--- src/rtl/lut_pkg.sv ---
// Shared types and constants for the writable branch-target LUT.
// The default table reproduces the Program1 contents so legacy programs run unchanged.
package lut_pkg;

    localparam int DEF_IDX_W = 6;
    localparam int DEF_PC_W  = 7;

    typedef enum logic [0:0] {
        IDLE  = 1'b0,
        CLEAR = 1'b1
    } lut_state_e;

    // Returns {valid, target} for the reset contents of entry idx.
    function automatic logic [DEF_PC_W:0] default_entry(input int unsigned idx);
        logic [DEF_PC_W:0] e;
        case (idx)
            0:       e = {1'b1, 7'd15};
            1:       e = {1'b1, 7'd15};
            2:       e = {1'b1, 7'd18};
            3:       e = {1'b1, 7'd26};
            4:       e = {1'b1, 7'd26};
            5:       e = {1'b1, 7'd19};
            default: e = '0;
        endcase
        return e;
    endfunction

endpackage

--- src/rtl/lut_clear_fsm.sv ---
// Invalidate-sweep controller: walks every entry once, one per cycle, emitting a clear strobe.
// The counter carries an extra bit so the terminal compare never aliases for tiny IDX_W.
module lut_clear_fsm
    import lut_pkg::*;
#(
    parameter int IDX_W = DEF_IDX_W
) (
    input  logic             clk,
    input  logic             rst,
    input  logic             start,
    output lut_state_e       state,
    output logic             busy,
    output logic             clr_stb,
    output logic [IDX_W-1:0] clr_idx
);

    localparam int             DEPTH = 2 ** IDX_W;
    localparam logic [IDX_W:0] LAST  = (IDX_W + 1)'(DEPTH - 1);

    lut_state_e     state_q, state_d;
    logic [IDX_W:0] cnt_q, cnt_d;
    logic           busy_q, busy_d;

    always_comb begin
        state_d = state_q;
        cnt_d   = cnt_q;
        busy_d  = busy_q;
        case (state_q)
            IDLE: begin
                if (start) begin
                    state_d = CLEAR;
                    cnt_d   = '0;
                    busy_d  = 1'b1;
                end
            end
            CLEAR: begin
                if (cnt_q == LAST) begin
                    state_d = IDLE;
                    cnt_d   = '0;
                    busy_d  = 1'b0;
                end else begin
                    cnt_d = cnt_q + 1'b1;
                end
            end
            default: begin
                state_d = IDLE;
                cnt_d   = '0;
                busy_d  = 1'b0;
            end
        endcase
    end

    always_ff @(posedge clk or posedge rst) begin
        if (rst) begin
            state_q <= IDLE;
            cnt_q   <= '0;
            busy_q  <= 1'b0;
        end else begin
            state_q <= state_d;
            cnt_q   <= cnt_d;
            busy_q  <= busy_d;
        end
    end

    assign state   = state_q;
    assign busy    = busy_q;
    assign clr_stb = (state_q == CLEAR);
    assign clr_idx = cnt_q[IDX_W-1:0];

endmodule

--- src/rtl/branch_lut_rw.sv ---
// Writable branch-index -> PC-target table with valid bits, sticky lock and clear sweep.
// Read path is write-first: a same-index write in the read cycle is bypassed to the result.
module branch_lut_rw
    import lut_pkg::*;
#(
    parameter int IDX_W   = DEF_IDX_W,
    parameter int PC_W    = DEF_PC_W,
    parameter bit REG_OUT = 1'b1
) (
    input  logic             clk,
    input  logic             reset,
    input  logic             rd_en,
    input  logic [IDX_W-1:0] rd_index,
    output logic             rd_valid,
    output logic [PC_W-1:0]  rd_target,
    output logic             rd_hit,
    input  logic             wr_en,
    input  logic [IDX_W-1:0] wr_index,
    input  logic [PC_W-1:0]  wr_target,
    output logic             wr_err,
    input  logic             lock,
    output logic             locked,
    input  logic             clr,
    output logic             busy
);

    localparam int DEPTH = 2 ** IDX_W;

    logic [PC_W-1:0]  target_q [DEPTH];
    logic [PC_W-1:0]  target_d [DEPTH];
    logic [PC_W-1:0]  def_tgt  [DEPTH];
    logic [DEPTH-1:0] valid_q, valid_d, def_vld;
    logic             locked_q, locked_d;
    logic             wr_err_q, wr_err_d;

    lut_state_e       fsm_state;
    logic             clr_stb;
    logic [IDX_W-1:0] clr_idx;
    logic             fsm_idle, clr_start, wr_acc;
    logic             lk_hit;
    logic [PC_W-1:0]  lk_tgt;

    for (genvar g = 0; g < DEPTH; g++) begin : g_def
        localparam logic [DEF_PC_W:0] E = default_entry(g);
        assign def_tgt[g] = PC_W'(E[DEF_PC_W-1:0]);
        assign def_vld[g] = E[DEF_PC_W];
    end

    // A clr that starts a sweep takes priority over a write in the same cycle.
    assign fsm_idle  = (fsm_state == IDLE);
    assign clr_start = clr & ~locked_q & fsm_idle;
    assign wr_acc    = wr_en & ~locked_q & fsm_idle & ~clr;

    lut_clear_fsm #(.IDX_W(IDX_W)) u_clear_fsm (
        .clk     (clk),
        .rst     (reset),
        .start   (clr_start),
        .state   (fsm_state),
        .busy    (busy),
        .clr_stb (clr_stb),
        .clr_idx (clr_idx)
    );

    always_comb begin
        target_d = target_q;
        valid_d  = valid_q;
        if (wr_acc) begin
            target_d[wr_index] = wr_target;
            valid_d[wr_index]  = 1'b1;
        end
        if (clr_stb) begin
            valid_d[clr_idx] = 1'b0;
        end
        locked_d = locked_q | lock;
        wr_err_d = wr_en & ~wr_acc;
    end

    always_ff @(posedge clk or posedge reset) begin
        if (reset) begin
            target_q <= def_tgt;
            valid_q  <= def_vld;
            locked_q <= 1'b0;
            wr_err_q <= 1'b0;
        end else begin
            target_q <= target_d;
            valid_q  <= valid_d;
            locked_q <= locked_d;
            wr_err_q <= wr_err_d;
        end
    end

    always_comb begin
        lk_hit = valid_q[rd_index];
        lk_tgt = lk_hit ? target_q[rd_index] : '0;
        if (wr_acc && (wr_index == rd_index)) begin
            lk_hit = 1'b1;
            lk_tgt = wr_target;
        end
    end

    if (REG_OUT) begin : g_reg_out
        logic            rd_valid_q, rd_valid_d;
        logic            rd_hit_q, rd_hit_d;
        logic [PC_W-1:0] rd_target_q, rd_target_d;

        always_comb begin
            rd_valid_d  = rd_en;
            rd_hit_d    = rd_en ? lk_hit : rd_hit_q;
            rd_target_d = rd_en ? lk_tgt : rd_target_q;
        end

        always_ff @(posedge clk or posedge reset) begin
            if (reset) begin
                rd_valid_q  <= 1'b0;
                rd_hit_q    <= 1'b0;
                rd_target_q <= '0;
            end else begin
                rd_valid_q  <= rd_valid_d;
                rd_hit_q    <= rd_hit_d;
                rd_target_q <= rd_target_d;
            end
        end

        assign rd_valid  = rd_valid_q;
        assign rd_hit    = rd_hit_q;
        assign rd_target = rd_target_q;
    end else begin : g_comb_out
        assign rd_valid  = rd_en;
        assign rd_hit    = lk_hit;
        assign rd_target = lk_tgt;
    end

    assign locked = locked_q;
    assign wr_err = wr_err_q;

endmodule

--- config.mk ---
export PLATFORM = asap7
export DESIGN_NAME = branch_lut_rw
export DESIGN_NICKNAME = d
export VERILOG_FILES = /design/src/rtl/lut_pkg.sv /design/src/rtl/lut_clear_fsm.sv /design/src/rtl/branch_lut_rw.sv
export SDC_FILE = /design/constraint.sdc
export NUM_CORES = 1
export LEC_CHECK = 0
export BUFFER_PORTS_ARGS = -buffer_cell BUFx2_ASAP7_75t_R
export CORE_MARGIN = 1.5
export CORE_UTILIZATION = 50
export CORNER = BC
export DETAILED_ROUTE_END_ITERATION = 10
export HOLD_SLACK_MARGIN = 3.0
export MAX_ROUTING_LAYER = M5
export PLACE_DENSITY_LB_ADDON = 0.2
export REMOVE_ABC_BUFFERS = 1
export SKIP_CTS_REPAIR_TIMING = 1
export SLEW_MARGIN = 20
export SYNTH_ARGS = -nofsm -noshare
export SYNTH_HDL_FRONTEND = slang
export SYNTH_HIERARCHICAL = 1
export SYNTH_MINIMUM_KEEP_SIZE = 0
export SYNTH_SLANG_ARGS = --single-unit
--- constraint.sdc ---
# times in ps, capacitances in fF
create_clock -name clk -period 1510 [get_ports clk]
set_input_delay 302 -clock clk [delete_from_list [all_inputs] [get_ports clk]]
set_output_delay 302 -clock clk [all_outputs]
set_load 2 [all_outputs]
==> flow_metrics.env, run 1 <==
export IMPL_synth_seq_cells=532
export IMPL_syn2layout_area_growth_pct=6.61
export IMPL_startpoint_type="input pin"
export IMPL_avgSynthCellArea_sq_um=0.145
export IMPL_antenna_left=0
export IMPL_synth_compound_area_frac=0.261
export IMPL_drc=0
export IMPL_num_antenna_cells=0
export IMPL_finalCritPeriodShare=0.460
export IMPL_layout_common_cells="578 x NAND2x1, 532 x DFFASRHQNx1, 532 x TIEHIx1"
export IMPL_clk_pin_slew_ps=19
export IMPL_cts_buffers=29
export IMPL_ys_warn_count=33
export IMPL_gp_congestion=0.702
export IMPL_drt_iter0_drc=1070
export IMPL_vias_per_cell=8.33
export IMPL_synth_adder_area_share=0
export IMPL_finClkSkew_ps=9.91
export IMPL_synthCells=2859
export IMPL_worst_path_max_fanout=104
export IMPL_cp_required_ps=1568
export IMPL_hpwlAfterDp_mm=6.29
export IMPL_critPathArrivalTime_ps=753
export IMPL_relSlewSlack=0.0978
export IMPL_num_rows=106
export IMPL_final_layout_size_suffix_gt1_frac=0.270
export IMPL_avgRoutedWirePerCell_um=2.97
export IMPL_fp_dieW_um=31.8
export IMPL_grt_max_degree=131
export IMPL_r2r_slack_ps=1089
export IMPL_coreArea_sq_um=822
export IMPL_clk_path_buf_depth=3
export IMPL_synth_comb_area_leader="compound AO/OA/AOI/OAI gates"
export IMPL_ios=37
export IMPL_port_buffers=36
export IMPL_cts_root_buffer="BUFx8"
export IMPL_cap_violations=0
export IMPL_dr_pass1_iters=4
export IMPL_yosysSeqAreaShare=0.488
export IMPL_hold_viol=0
export IMPL_cts_htree_levels=1
export IMPL_syn_cell_area_sq_um=414
export IMPL_track_usage=0.157
export IMPL_grt_pass1_vias=25000
export IMPL_max_freq_mhz=1440
export IMPL_power_density_mw_per_mm2=2250
export IMPL_ir_drop_v=0.00142
export IMPL_layout_commonest_cell="NAND2x1"
export IMPL_worstSetupPathType="input pin to register"
export IMPL_setup_viol=0
export IMPL_drv_slew=0
export IMPL_layout_nets=3238
export IMPL_yosys_area_share_simple=0.161
export IMPL_die_area_sq_mm=0.00101
export IMPL_rsz0062_at_grt="false"
export IMPL_clock_sinks=532
export IMPL_die_h_um=31.8
export IMPL_fillers=4184
export IMPL_drt_wl_total_mm=10.4
export IMPL_grt_pass1_wl_mm=15.3
export IMPL_synthXorXnorAreaFrac=0.00310
export IMPL_total_power_mw=0.994
export IMPL_grt_ovfl_total=0
export IMPL_cp_cell_sequence="BUFx8 > BUFx6f > BUFx3 > OR2x2 > OA211x2 > AOI211x1 > OR4x1 > AND5x1 > AO21x1 > OAI21x1 > AOI22x1"
export IMPL_min_path_type="register to register"
export IMPL_worst_pin_slew_ps=289
export IMPL_outcome="finished clean"
export IMPL_critPathSlowestCell="BUFx3"
export IMPL_vias=29200
export IMPL_initial_core_util=0.503
export IMPL_fin_tns_setup_ps=0
export IMPL_period_needed_ps=695
export IMPL_power_leakage_nw=252
export IMPL_synth_distinct_cells=36
export IMPL_cpPeakStageDelay_ps=85
export IMPL_crit_family="buffers and inverters"
export IMPL_cp_num_buf_inv=3
export IMPL_clock_latency_ps=81
export IMPL_cp_end_kind="register"
export IMPL_cts_tree="done"
-- per-stage QoR --
stage / cell area (sq um) / setup slack [ps] / hold WS (ps) / instances / util
6_report: 441 / 815 / 38.2 / 3499 / 0.536
5_1_grt: 441 / 829 / 39.0 / 3499 / 0.536
4_1_cts: 439 / 867 / 38.2 / 3493 / 0.534
3_5_place_dp: 427 / 790 / 38.0 / 3442 / 0.519
3_3_place_gp: 427 / 791 / 38.0 / 3442 / 0.519
2_1_floorplan: 414 / -166 / 36.5 / 3111 / -
-- flip-flops by register name (all words and copies together) (netlist names) --
signal,flops
u_clear_fsm/clr_stb,1
rd_valid,1
wr_err,1
target_q,448
rd_target,7
u_clear_fsm/cnt_q,7
u_clear_fsm/busy,1
valid_q,64
locked,1
rd_hit,1
-- logic make-up after synthesis --
logic type / count (synthesis)
compound gates: 1011
xor+xnor: 8
buf+inv: 571
flops: 532
other cells: 2
simple gates: 735
-- layer usage --
layer | wire length, um | GRT usage
M5 | 193 | 0.0149
M2 | 3820 | 0.302
M3 | 5200 | 0.249
M6 | 0 | -
M7 | 0 | -
M4 | 1200 | 0.0207
-- worst reg2reg max path, stage by stage, from the launching register on --
cell and delay, ps:
DFFASRHQNx1 60, INVx1 42, OR4x1 51, NOR2x2 18
AND3x1 70, BUFx3 52, NAND2x1 65, NAND2x1 26
OA21x2 18
-- worst paths after layout --
check | start | end | cells past startpoint
min in group asynchronous | reset | target_q[27] | 2
hold / removal | valid_q[19] | valid_q[19] | 1
max in group asynchronous | reset | target_q[434] | 4
hold reg to reg | valid_q[19] | valid_q[19] | 1
setup reg to reg | u_clear_fsm/clr_stb | target_q[181] | 8
setup / recovery | rd_index[0] | rd_target[1] | 11
-- power breakdown --
group / switching (mW) / total [mW] / internal, mW
Clock: 0.193 / 0.409 / 0.216
Sequential: 0.0157 / 0.437 / 0.422
Combinational: 0.0984 / 0.148 / 0.0495
-- cell usage after synthesis (all sizes together) --
cell type / n / share of area
NAND2: 578 / 0.12
DFFASRHQN: 532 / 0.49
OA21: 461 / 0.11
INV: 293 / 0.031
BUF: 278 / 0.056
OA211: 235 / 0.066
AO21: 202 / 0.043
AOI22: 71 / 0.025
OR5: 50 / 0.014
AND3: 35 / 0.0074
OR4: 25 / 0.0062
AO33: 15 / 0.0053
AND2: 14 / 0.0034
OAI21: 12 / 0.0034
OR2: 9 / 0.0019
OR3: 9 / 0.0019
AND4: 8 / 0.0020
AO32: 8 / 0.0023
XOR2: 7 / 0.0027
NOR2: 6 / 0.0014
AOI21: 4 / 0.0011
TIEHI: 2 / 0.00021
AND5: 1 / 0.00028
AO222: 1 / 0.00042
AOI211: 1 / 0.00042
OA22: 1 / 0.00035
XNOR2: 1 / 0.00039
-- layout make-up --
cell class / count / area (sq um) / area share
flip-flops and latches: 532 / 202 / 0.457
multi-input cells: 1754 / 176 / 0.399
tie cells: 532 / 23.3 / 0.0528
inverters: 293 / 13.0 / 0.0294
clock buffers: 42 / 11.3 / 0.0257
well taps: 266 / 7.76 / 0.0176
repair buffers: 71 / 7.42 / 0.0168
clock inverters: 9 / 0.816 / 0.00185
(Power assumes the default switching activity.)
==> run 2, diff against run 1 <==
==> constraint.sdc (replaced) <==
# times in ps, capacitances in fF
create_clock -name clk -period 650 [get_ports clk]
set_input_delay 130 -clock clk [delete_from_list [all_inputs] [get_ports clk]]
set_output_delay 130 -clock clk [all_outputs]
set_load 2 [all_outputs]
==> run 2 against run 1 <==
Effect of this change: via count up 0.71%; setup slack lost 630 ps; total power up 130%; die area is the same; core utilization about the same; critical path type unchanged.
==> flow_metrics.env, run 2 (same netlist as run 1, synthesis figures left out) <==
export IMPL_grt_max_degree=86
export IMPL_port_buffers=36
export IMPL_initial_core_util=0.503
export IMPL_ios=37
export IMPL_clk_path_buf_depth=3
export IMPL_reg_top3="target_q: 448 flops, valid_q: 64 flops"
export IMPL_die_h_um=31.8
export IMPL_cts_root_buffer="BUFx8"
export IMPL_finalCritPeriodShare=0.712
export IMPL_fp_dieW_um=31.8
export IMPL_cts_tree="done"
export IMPL_min_path_type="register to register"
export IMPL_clock_sinks=532
export IMPL_critPathArrivalTime_ps=527
export IMPL_antenna_left=0
export IMPL_grt_pass1_vias=25200
export IMPL_worstSetupPathType="input pin to register"
export IMPL_ir_drop_v=0.00359
export IMPL_layout_common_cells="578 x NAND2x1, 532 x DFFASRHQNx1, 532 x TIEHIx1"
export IMPL_avgRoutedWirePerCell_um=3.00
export IMPL_setup_viol=0
export IMPL_grt_ovfl_total=0
export IMPL_dpl_cell_area_sq_um=428
export IMPL_post_route_util=0.536
export IMPL_vias_per_cell=8.37
export IMPL_layout_commonest_cell="NAND2x1"
export IMPL_drv_slew=0
export IMPL_max_freq_mhz=2160
export IMPL_syn2layout_area_growth_pct=6.58
export IMPL_period_needed_ps=463
export IMPL_track_usage=0.160
export IMPL_cap_violations=0
export IMPL_final_layout_size_suffix_gt1_frac=0.272
export IMPL_num_antenna_cells=0
export IMPL_power_leakage_nw=251
export IMPL_dr_wl_m3_mm=5.12
export IMPL_worst_pin_slew_ps=244
export IMPL_die_area_sq_mm=0.00101
export IMPL_cp_end_kind="register"
export IMPL_wl_m4_mm=1.35
export IMPL_outcome="finished clean"
export IMPL_total_power_mw=2.28
export IMPL_cts_htree_levels=1
export IMPL_routedLengthm2_mm=3.83
export IMPL_cp_required_ps=714
export IMPL_clk_pin_slew_ps=14
export IMPL_hpwlAfterDp_mm=6.61
export IMPL_grt_pass1_wl_mm=15.6
export IMPL_layout_nets=3247
export IMPL_vias=29400
export IMPL_fin_area_sq_um=441
export IMPL_largest_register="target_q"
export IMPL_rsz0062_at_grt="false"
export IMPL_hold_viol=0
export IMPL_drt_iter0_drc=948
export IMPL_drc=0
export IMPL_drt_wl_total_mm=10.5
export IMPL_startpoint_type="input pin"
export IMPL_relSlewSlack=0.237
export IMPL_cts_buffers=29
export IMPL_worst_path_max_fanout=85
export IMPL_power_density_mw_per_mm2=5180
export IMPL_num_rows=106
export IMPL_dr_pass1_iters=4
export IMPL_gp_congestion=0.698
export IMPL_coreArea_sq_um=822
export IMPL_largest_reg_flops=448
export IMPL_finClkSkew_ps=9.93
export IMPL_clock_latency_ps=80
## run 2: metrics by stage
step / instances / hold slack [ps] / setup WS (ps) / setup TNS, ps
after global placement: 3455 / 37.9 / 159 / 0
after global routing: 3508 / 39.3 / 183 / 0
after floorplan: 3111 / 36.5 / -854 / -274786
after CTS: 3506 / 38.3 / 236 / 0
final: 3508 / 38.4 / 187 / 0
after detailed placement: 3455 / 38.1 / 160 / 0
## run 2: per-layer routing
metal	global-route usage	vias up	share of wire
M1	-	9862	-
M2	0.312	17000	0.36
M3	0.247	2311	0.49
M4	0.0254	148	0.13
M5	0.0159	0	0.019
M6	-	0	0
M7	-	-	0
## run 2: cell type report
class | count | area, sq um
multi-input cells | 1754 | 176
well taps | 266 | 7.76
fillers | 4201 | 381
tie cells | 532 | 23.3
repair buffers | 80 | 7.51
inverters | 293 | 13.0
clock inverters | 11 | 1.18
clock buffers | 40 | 10.8
flip-flops and latches | 532 | 202
## run 2: final timing paths
check                               startpoint  depth (start not counted)  slack, ps            end
max                                rd_index[0]                          9        187   rd_target[2]
min                                valid_q[45]                          1         38    valid_q[45]
max reg2reg                u_clear_fsm/clr_stb                          7        238  target_q[202]
min reg2reg                        valid_q[45]                          1         38    valid_q[45]
max in group asynchronous                reset                          5        419  target_q[314]
min in group asynchronous                reset                          2         51   target_q[37]
## run 2: worst max-delay path, cell delays in order
cell and delay, ps:
BUFx8 23, INVx3 86, BUFx3 61, NAND2x1 9, OA211x2 31, OR5x1 39
AO33x2 35, OAI21x1 12, AOI22x1 10
## run 2: power breakdown
group / internal [mW] / leakage [nW] / switching [mW]
Sequential: 0.980 / 62.9 / 0.0376
Clock: 0.477 / 11.3 / 0.447
Combinational: 0.113 / 177 / 0.228
==> run 3, diff against run 2 <==
==> constraint.sdc (replaced) <==
# times in ps, capacitances in fF
create_clock -name clk -period 380 [get_ports clk]
set_input_delay 76 -clock clk [delete_from_list [all_inputs] [get_ports clk]]
set_output_delay 76 -clock clk [all_outputs]
set_load 2 [all_outputs]
==> run 3 against run 2 <==
Effect of this change: register-to-register slack got worse by 210 ps; clock-buffer cell count fell by 1; sequential cell count did not move; via count rose by 0.36%; highest routed layer unchanged; sequential power rose by 71%; clock skew rose by 0.092 ps; setup slack got worse by 160 ps; total power rose by 71%; critical path type is now register to register; clock power rose by 70%; sequential share of layout area fell by 0.43 points; wire length rose by 0.27%.
==> flow_metrics.env, run 3 (same netlist as run 1, synthesis figures left out) <==
export IMPL_outcome="finished clean"
export IMPL_antenna_left=0
export IMPL_hold_viol=0
export IMPL_min_path_type="input pin to asynchronous set/reset pin"
export IMPL_num_rows=106
export IMPL_grt_max_degree=71
export IMPL_cts_buffers=29
export IMPL_cts_tree="done"
export IMPL_cp_required_ps=441
export IMPL_hpwlAfterDp_mm=6.79
export IMPL_worst_pin_slew_ps=176
export IMPL_fillers=4132
export IMPL_cts_htree_levels=1
export IMPL_p_sw_mw=1.24
export IMPL_final_layout_size_suffix_gt1_frac=0.282
export IMPL_layout_common_cells="578 x NAND2x1, 532 x DFFASRHQNx1, 532 x TIEHIx1"
export IMPL_finClkSkew_ps=10.0
export IMPL_post_route_util=0.541
export IMPL_syn2layout_area_growth_pct=7.60
export IMPL_worst_path_max_fanout=24
export IMPL_relSlewSlack=0.451
export IMPL_critPathCapture="target_q[18]"
export IMPL_drv_slew=0
export IMPL_fin_ws_ps=26.3
export IMPL_port_buffers=36
export IMPL_placedCellCount=3497
export IMPL_fin_cells=3551
export IMPL_whs_ps=11.1
export IMPL_gp_congestion=0.721
export IMPL_reg_top3="target_q: 448 flops, valid_q: 64 flops"
export IMPL_p_sw_frac=0.317
export IMPL_worst_r2r_endpoint="target_q[18]"
export IMPL_num_antenna_cells=0
export IMPL_drt_iter0_drc=921
export IMPL_max_freq_mhz=2830
export IMPL_crit_path_start="u_clear_fsm/clr_stb"
export IMPL_rsz0062_at_grt="false"
export IMPL_coreArea_sq_um=822
export IMPL_finalCritPeriodShare=0.931
export IMPL_comb_power_share=0.154
export IMPL_clk_pin_slew_ps=15
export IMPL_grt_ovfl_total=0
export IMPL_period_needed_ps=354
export IMPL_cap_violations=0
export IMPL_layout_nets=3288
export IMPL_clock_latency_ps=80
export IMPL_die_area_sq_mm=0.00101
export IMPL_p_int_mw=2.67
export IMPL_power_density_mw_per_mm2=8780
export IMPL_dr_pass1_iters=4
export IMPL_ios=37
export IMPL_power_share_clock=0.402
export IMPL_layout_commonest_cell="NAND2x1"
export IMPL_setup_viol=0
export IMPL_ir_drop_v=0.00528
export IMPL_die_h_um=31.8
export IMPL_drc=0
export IMPL_r2r_slack_ps=26
export IMPL_cts_root_buffer="BUFx8"
export IMPL_largest_reg_flops=448
export IMPL_preCtsSetupSlack_ps=40.8
export IMPL_clk_path_buf_depth=3
export IMPL_drt_wl_total_mm=10.5
export IMPL_clock_sinks=532
export IMPL_p_seq_frac=0.444
export IMPL_power_leakage_nw=256
export IMPL_fp_dieW_um=31.8
export IMPL_critPathArrivalTime_ps=415
export IMPL_worst_r2r_cell_count=8
export IMPL_r2r_start="u_clear_fsm/clr_stb"
export IMPL_avgRoutedWirePerCell_um=2.97
export IMPL_largest_register="target_q"
export IMPL_grt_pass1_wl_mm=15.6
export IMPL_worstSetupPathType="register to register"
export IMPL_vias=29500
export IMPL_startpoint_type="register"
export IMPL_grt_pass1_vias=25200
export IMPL_track_usage=0.160
export IMPL_vias_per_cell=8.30
export IMPL_initial_core_util=0.503
export IMPL_cp_end_kind="register"
[run 3: worst min-delay path by stage]
stage,from,to,slack (ps),cells past startpoint
2_1_floorplan,valid_q[47],valid_q[47],36,1
3_3_place_gp,valid_q[38],valid_q[38],38,1
3_5_place_dp,valid_q[38],valid_q[38],38,1
4_1_cts,rd_en,rd_valid,2,1
5_1_grt,lock,locked,6,2
6_report,reset,u_clear_fsm/busy,11,2
[run 3: worst max-delay path: stages (launching register included)]
cell and delay [ps]:
DFFASRHQNx1 60, INVx1 41, INVx1 19, AND4x1 35, AND4x1 28, BUFx3 35, NAND2x1 53, NAND2x1 19
OA21x2 18
[run 3: power by group through the flow]
stage | Sequential [mW] | Combinational, mW | Clock [mW]
2_1_floorplan | 1.86 | 0.402 | 0
5_1_grt | 1.74 | 0.626 | 1.63
3_5_place_dp | 1.78 | 0.591 | 0
3_3_place_gp | 1.78 | 0.587 | 0
6_report | 1.74 | 0.602 | 1.57
4_1_cts | 1.74 | 0.593 | 1.57
[run 3: stage by stage]
step	area, sq um	power [mW]	TNS (ps)
after floorplan	414	2.26	-387938
after global placement	433	2.36	0
after detailed placement	433	2.37	0
after CTS	445	3.90	0
after global routing	445	3.99	0
final	445	3.91	0
[run 3: area by class of cell]
cell class | instances | area (sq um) | area share
multi-input combinational | 1754 | 176 | 0.395
tap | 266 | 7.76 | 0.0174
clock inverter | 14 | 1.44 | 0.00324
inverter | 293 | 13.0 | 0.0292
timing repair buffer | 121 | 11.8 | 0.0266
sequential | 532 | 202 | 0.453
tie | 532 | 23.3 | 0.0523
clock buffer | 39 | 10.4 | 0.0233
[run 3: metal layers]
metal | global-route usage | wire (um) | up-vias
M3 | 0.249 | 5190 | 2346
M1 | - | - | 9946
M4 | 0.0275 | 1360 | 143
M2 | 0.308 | 3800 | 17000
M6 | - | 0 | 0
M7 | - | 0 | -
M5 | 0.0153 | 190 | 0
